`src/rtl/pattern_sequencer.sv`:
```
`default_nettype none
// ============================================================================
//  Module   : pattern_sequencer
//  Purpose  : Schedules NUM_PATTERNS row-pattern generators. Shows one source
//             for a dwell period, emits BLANK_CYCLES all-zero rows, then
//             advances to the next source (wrapping to 0). Rows reach the
//             display driver through a single registered valid/ready slot.
//  Ports    : clk_in, reset_in          clock / synchronous active-high reset
//             pattern_rows_in           one row per generator
//             colour_in                 base colour {b,g,r}
//             next_in, hold_in          advance pulse / dwell freeze level
//             row_out, row_valid_out,   output slot towards the row driver
//             row_ready_in
//             colour_out                colour to every generator
//             pattern_sel_out           index currently shown
//             pattern_restart_out       one-hot restart pulse per generator
//  Config   : COLOUR_CYCLE_EN  defined   -> colour_out steps 001..111 on
//                                           every wrap of pattern_sel_out
//                              undefined -> colour_out = colour_in, 1 cycle late
//  Revision : 1.0  initial release
// ============================================================================
module pattern_sequencer #(
    parameter int NUM_PATTERNS = 4,
    parameter int DWELL_TIME   = 50_000_000,
    parameter int BLANK_CYCLES = 16,
    parameter int SIMULATION   = 0,
    parameter int ROW_W        = 24,
    parameter int SEL_W        = $clog2(NUM_PATTERNS)
) (
    input  logic                                clk_in,
    input  logic                                reset_in,
    input  logic [NUM_PATTERNS-1:0][ROW_W-1:0]  pattern_rows_in,
    input  logic [2:0]                          colour_in,
    input  logic                                next_in,
    input  logic                                hold_in,
    output logic [ROW_W-1:0]                    row_out,
    output logic                                row_valid_out,
    input  logic                                row_ready_in,
    output logic [2:0]                          colour_out,
    output logic [SEL_W-1:0]                    pattern_sel_out,
    output logic [NUM_PATTERNS-1:0]             pattern_restart_out
);

    localparam int c_DWELL_LIMIT = (SIMULATION != 0) ? 64 : DWELL_TIME;
    localparam int c_DWELL_W     = $clog2(c_DWELL_LIMIT + 1);
    localparam int c_BLANK_W     = $clog2(BLANK_CYCLES + 1);

    typedef enum logic [1:0] {
        S_IDLE  = 2'd0,
        S_RUN   = 2'd1,
        S_BLANK = 2'd2
    } state_t;

    state_t                   r_state;
    state_t                   w_state_next;
    logic [c_DWELL_W-1:0]     r_dwell_cnt;
    logic [c_BLANK_W-1:0]     r_blank_cnt;
    logic [SEL_W-1:0]         r_sel;
    logic [SEL_W-1:0]         w_sel_next;
    logic [NUM_PATTERNS-1:0]  r_restart;
    logic [ROW_W-1:0]         r_row;
    logic                     r_valid;
    logic [2:0]               r_colour;
    logic                     w_dwell_expire;
    logic                     w_blank_done;
    logic                     w_wrap;
    logic                     w_load;

    // ---------------- next-state logic ----------------
    always_comb begin
        w_state_next   = r_state;
        // A held counter never expires; only an unheld cycle at limit-1 does.
        w_dwell_expire = !hold_in && (r_dwell_cnt == c_DWELL_W'(c_DWELL_LIMIT - 1));
        w_blank_done   = (r_blank_cnt == c_BLANK_W'(BLANK_CYCLES - 1));
        w_wrap         = (r_sel == SEL_W'(NUM_PATTERNS - 1));
        w_sel_next     = w_wrap ? '0 : r_sel + 1'b1;
        // The slot accepts new data only when empty or being drained.
        w_load         = (r_state != S_IDLE) && (!r_valid || row_ready_in);
        case (r_state)
            S_IDLE:  w_state_next = S_RUN;
            S_RUN:   if (next_in || w_dwell_expire) w_state_next = S_BLANK;
            S_BLANK: if (w_blank_done) w_state_next = S_RUN;
            default: w_state_next = S_IDLE;
        endcase
    end

    // ---------------- state register ----------------
    always_ff @(posedge clk_in) begin
        if (reset_in) r_state <= S_IDLE;
        else          r_state <= w_state_next;
    end

    // ---------------- counters, selection, restart ----------------
    always_ff @(posedge clk_in) begin
        if (reset_in) begin
            r_dwell_cnt <= '0;
            r_blank_cnt <= '0;
            r_sel       <= '0;
            r_restart   <= '0;
        end else begin
            r_restart <= '0;
            case (r_state)
                S_IDLE: begin
                    r_restart   <= NUM_PATTERNS'(1);
                    r_dwell_cnt <= '0;
                end
                S_RUN: begin
                    if (w_state_next == S_BLANK)
                        r_blank_cnt <= '0;
                    else if (!hold_in)
                        r_dwell_cnt <= r_dwell_cnt + 1'b1;
                end
                S_BLANK: begin
                    if (w_blank_done) begin
                        r_sel       <= w_sel_next;
                        r_restart   <= NUM_PATTERNS'(1) << w_sel_next;
                        r_dwell_cnt <= '0;
                    end else begin
                        r_blank_cnt <= r_blank_cnt + 1'b1;
                    end
                end
                default: ;
            endcase
        end
    end

    // ---------------- output slot ----------------
    // Data is chosen from the state at load time, so a row stalled in the
    // slot keeps its old-pattern contents until the driver takes it.
    always_ff @(posedge clk_in) begin
        if (reset_in) begin
            r_row   <= '0;
            r_valid <= 1'b0;
        end else if (w_load) begin
            r_row   <= (r_state == S_RUN) ? pattern_rows_in[r_sel] : '0;
            r_valid <= 1'b1;
        end
    end

    // ---------------- colour ----------------
`ifdef COLOUR_CYCLE_EN
    logic w_unused_colour;
    assign w_unused_colour = ^colour_in;

    always_ff @(posedge clk_in) begin
        if (reset_in)
            r_colour <= 3'b001;
        else if (r_state == S_BLANK && w_blank_done && w_wrap)
            r_colour <= (r_colour == 3'b111) ? 3'b001 : r_colour + 3'd1;
    end
`else
    always_ff @(posedge clk_in) begin
        r_colour <= colour_in;
    end
`endif

    assign row_out             = r_row;
    assign row_valid_out       = r_valid;
    assign colour_out          = r_colour;
    assign pattern_sel_out     = r_sel;
    assign pattern_restart_out = r_restart;

endmodule
`default_nettype wire

```
`config.mk`:
```
export PLATFORM = asap7
export DESIGN_NAME = pattern_sequencer
export DESIGN_NICKNAME = d
export VERILOG_FILES = /design/src/rtl/pattern_sequencer.sv
export SDC_FILE = /design/constraint.sdc
export NUM_CORES = 1
export LEC_CHECK = 0
export BUFFER_PORTS_ARGS = -buffer_cell BUFx4_ASAP7_75t_R
export CAP_MARGIN = 15
export CORE_ASPECT_RATIO = 1.5
export CORE_MARGIN = 0.75
export CORE_UTILIZATION = 49
export CORNER = BC
export CTS_CLUSTER_DIAMETER = 25
export DETAILED_ROUTE_END_ITERATION = 8
export PLACE_DENSITY = 0.79
export SLEW_MARGIN = 15
export SYNTH_ARGS = -nofsm -noshare
export SYNTH_HDL_FRONTEND = slang
export SYNTH_SLANG_ARGS = --single-unit
```
`constraint.sdc`:
```
# times in ps, capacitances in fF
create_clock -name clk_in -period 230 [get_ports clk_in]
set_input_delay 46 -clock clk_in [delete_from_list [all_inputs] [get_ports clk_in]]
set_output_delay 46 -clock clk_in [all_outputs]
set_load 5 [all_outputs]
```
==> impl.org <==
** Global routing
- Entering global routing, the biggest net connects 55 pins.
- In the global route stage, overall resource usage came out at 0.1143.
- Remaining global-route overflow :: 0
- The first global-routing pass estimated 2483 um of wire.
- The via count of the first global-routing pass was 5375.

** Route
- Length of routed M3 wiring :: 784 um
- Summing over every cut layer, the via total after detailed routing is 5627.
- Wires add up to 1561 um.
- After the first detailed-routing iteration, the DRC count stood at 92.
- Dividing the detail-routed via count by the number of cells gives 6.589.
- Drc violations :: 0
- The detailed router put a total of 512 um of wire on M2.
- Routed wire length per instance :: 1.828 um
- Routed length on M4 :: 200 um
- The first detailed-routing pass ran for 4 iterations.
- The detail route stage leaves a number of antenna-violating nets equal to 0.

** Floorplanning
- The die is 15.49 um tall.
- The die is 10.82 um wide.
- The floorplan has 51 rows.
- Starting density of the core :: 0.4997
- Area of the die :: 167.6 um2
- Core Box Area :: 127.9 um2
- IO Count :: 138

** Flow run
- Number of violations of the max-capacitance limit :: 0

** Worst setup path
- Critical Path Source Type :: register
- Along the worst path, the maximum fanout reaches 6.
- Required time reported for the critical path endpoint :: 264 ps
- STA puts the critical path data arrival time at 261 ps.
- The critical path is of the reg -> reg type.
- STA classifies the critical path endpoint as a register.

** CTS
- The H-tree was split into 3 levels.
- Insertion delay of the later-clocked pin in the worst-skew pair :: 48 ps
- Number of buffers added by the clock tree synthesis step :: 9
- Clk pin slew, worst setup/hold paths :: 20 ps
- Maximum buffer depth of the clock tree :: 2
- The cell sitting at the root of the clock tree is a BUFx4.
- Clock net sink count :: 67
- TritonCTS built the clock tree.

** Logic synthesis
- Netlist Area Pre-Place :: 63.90 um2
- Syn nets :: 690
- For this run, the register share of the synthesized area comes to 0.3057.
- Library cells used by synthesis :: 31
- Yosys warning count :: 1
- Gate Count Post-Synth :: 586
- After synthesis the netlist holds a flip-flop and latch count of 67.
- Synthesized area divided by synthesized cell count :: 0.1091 um2

** STA
- Static timing analysis puts the maximum clock frequency at 4410 MHz.
- The number of pins exceeding their max-slew limit in the final report came to 0.
- Crit share post-route :: 0.9858
- Shortest period the worst path allows :: 226.7 ps
- The final count of hold timing violations was 0.
- Setup repair after global routing missed its margin :: true
- Slew at the pin with the worst max-slew slack :: 138.1 ps
- Slew headroom :: 0.5685
- The clock arrives with 3.559 ps of skew.
- Setup violations remaining at the end of the flow were counted as 0.

** Cells and area
- After the last flow step, the layout net total stands at 851.
- Area growth from synthesis to final layout :: 32.01%
- Fraction of final layout cells with drive strength greater than 1 :: 0.4309
- The repair_antennas step left the layout with diodes totalling 0.
- After routing the design area is 84.36 um2.

** Placed design
- In this run the cell area measured after placement is 81.88 um2.
- The HPWL after detailed placement is 1182 um.
- At the end of routability-driven placement, the weighted congestion stood at 0.5439.
- Input/output buffers :: 137

** Power and ir drop
- Cell area power density :: 12980 nW/um2
- The analysis attributes to cell leakage a power of 57.19 nW.
- Across the VDD grid, the largest voltage drop is 4.857 mV.
- Power comes to 0.001095 W.

** Worst hold path
- Type of the most critical hold path :: in -> reg

** Status
- Run status :: finished, final reports clean
## worst max-delay path, cell delays in order, from the launching register on
cell and delay [ps]:
DFFHQNx2 44, OR4x1 29, OR5x1 33, OR4x2 36, AO21x2 28, BUFx3 17
AO21x1 17, AOI21x1 8
## where the power goes
part / leakage [nW] / total [W] / internal, W / switching, W
logic: 44.8 / 0.000298 / 0.000163 / 0.000135
registers: 11.0 / 0.000467 / 0.000458 / 0.00000906
clock network: 1.37 / 0.000329 / 0.000142 / 0.000187
## metrics by stage
stage | instances | setup TNS (ps) | utilization | hold slack [ps] | worst slack (ps)
after CTS | 852 | 0 | 0.6583 | 0.03589 | 0.6810
after global routing | 854 | -2.788 | 0.6596 | 8.916 | -1.337
final | 854 | 0 | 0.6596 | 12.06 | 3.263
after detailed placement | 830 | -148.1 | 0.6402 | 43.48 | -12.62
after global placement | 830 | -117.2 | 0.6402 | 41.88 | -11.75
after floorplan | 586 | -78.77 | - | 36.80 | -10.88
## cell families after synthesis
kind of cell,count (synthesis),share of synthesized area
compound gates,144,0.2507
xor+xnor,1,0.002510
simple gates,221,0.3153
buf+inv,153,0.1257
flops,67,0.3057
## what timing repair did
| item | in CTS | in global routing |
|---|---|---|
| pin swaps | 2 | 1 |
| hold endpoints to repair | 1 | 2 |
| hold buffers | 1 | 2 |
| gates cloned | 1 | 0 |
| setup buffers | 4 | 0 |
| endpoints found under the setup margin | 23 | 12 |
| gates resized for setup | 1 | 1 |
## synthesized netlist by cell type, drive strengths merged
master  instances  share of area
OR3            46          0.063
BUF            38          0.047
AND3           19          0.026
OA33            1         0.0023
OA21           36          0.057
AOI211          5          0.014
OR4            17          0.027
OA211          53          0.097
AND4            5         0.0080
AO22            1         0.0021
AO21           24          0.033
NAND3           1         0.0025
AND2            7         0.0096
INV           115          0.079
NOR2           41          0.056
DFFHQN         67           0.31
AOI221          1         0.0032
XNOR2           1         0.0025
NOR3            1         0.0025
AND5            2         0.0037
OAI21          13          0.024
OR2            15          0.021
AOI21           6          0.011
AO32            4         0.0073
OR5             9          0.016
NAND2          58          0.079
## cell type report
| class | instances | area, um2 |
|---|---|---|
| Clock inverter | 6 | 0.5832 |
| Multi-Input combinational cell | 367 | 36.44 |
| Timing Repair Buffer | 187 | 18.60 |
| Fill cell | 719 | 43.54 |
| Clock buffer | 10 | 1.152 |
| Sequential cell | 67 | 19.57 |
| Inverter | 115 | 5.045 |
| Tap cell | 102 | 2.974 |
## sequential cells by signal, indices dropped and copies added, names as in the netlist
signal / count
r_blank_cnt: 5
row_out: 24
r_state: 2
row_valid_out: 1
pattern_sel_out: 2
colour_out: 3
r_dwell_cnt: 26
pattern_restart_out: 4
## worst paths after layout
kind	cells after the start	slack, ps	to	from
hold / removal	2	12	colour_out[1]	colour_in[1]
hold reg to reg	1	44	r_dwell_cnt[6]	r_dwell_cnt[6]
setup reg to reg	7	3	r_dwell_cnt[14]	r_dwell_cnt[13]
setup / recovery	7	3	r_dwell_cnt[14]	r_dwell_cnt[13]
## placed cells by master, fill, tap and decap left out, types with 2 or more instances in the layout
master | synthesis | final
BUFx4 | 0 | 146
INVx1 | 115 | 114
DFFHQNx1 | 67 | 65
NAND2x1 | 58 | 58
OA211x2 | 53 | 53
OR3x1 | 46 | 46
BUFx3 | 1 | 42
NOR2x1 | 41 | 41
OA21x2 | 36 | 36
AO21x1 | 22 | 23
AND3x1 | 18 | 17
OR4x1 | 16 | 16
OR2x2 | 15 | 15
OAI21x1 | 13 | 13
OR5x1 | 9 | 9
AND2x2 | 7 | 7
AOI21x1 | 6 | 6
AOI211x1 | 5 | 5
AND4x1 | 5 | 5
BUFx6f | 3 | 5
AO32x1 | 4 | 4
BUFx2 | 34 | 3
AND3x2 | 1 | 2
AO21x2 | 2 | 2
AND5x1 | 2 | 2
INVx5 | 0 | 2
INVx3 | 0 | 2
INVx6 | 0 | 2
DFFHQNx2 | 0 | 2
## layer usage
layer  up-vias  part of all wire  GRT usage
M1        2292                 -          -
M2        2902              0.33     0.2477
M3         357              0.50     0.2371
M4          76              0.13    0.03484
M5           0             0.041    0.03427
M6           0                 0          0
M7           -                 0          0
No activity file was read; power rests on OpenSTA's default activity.
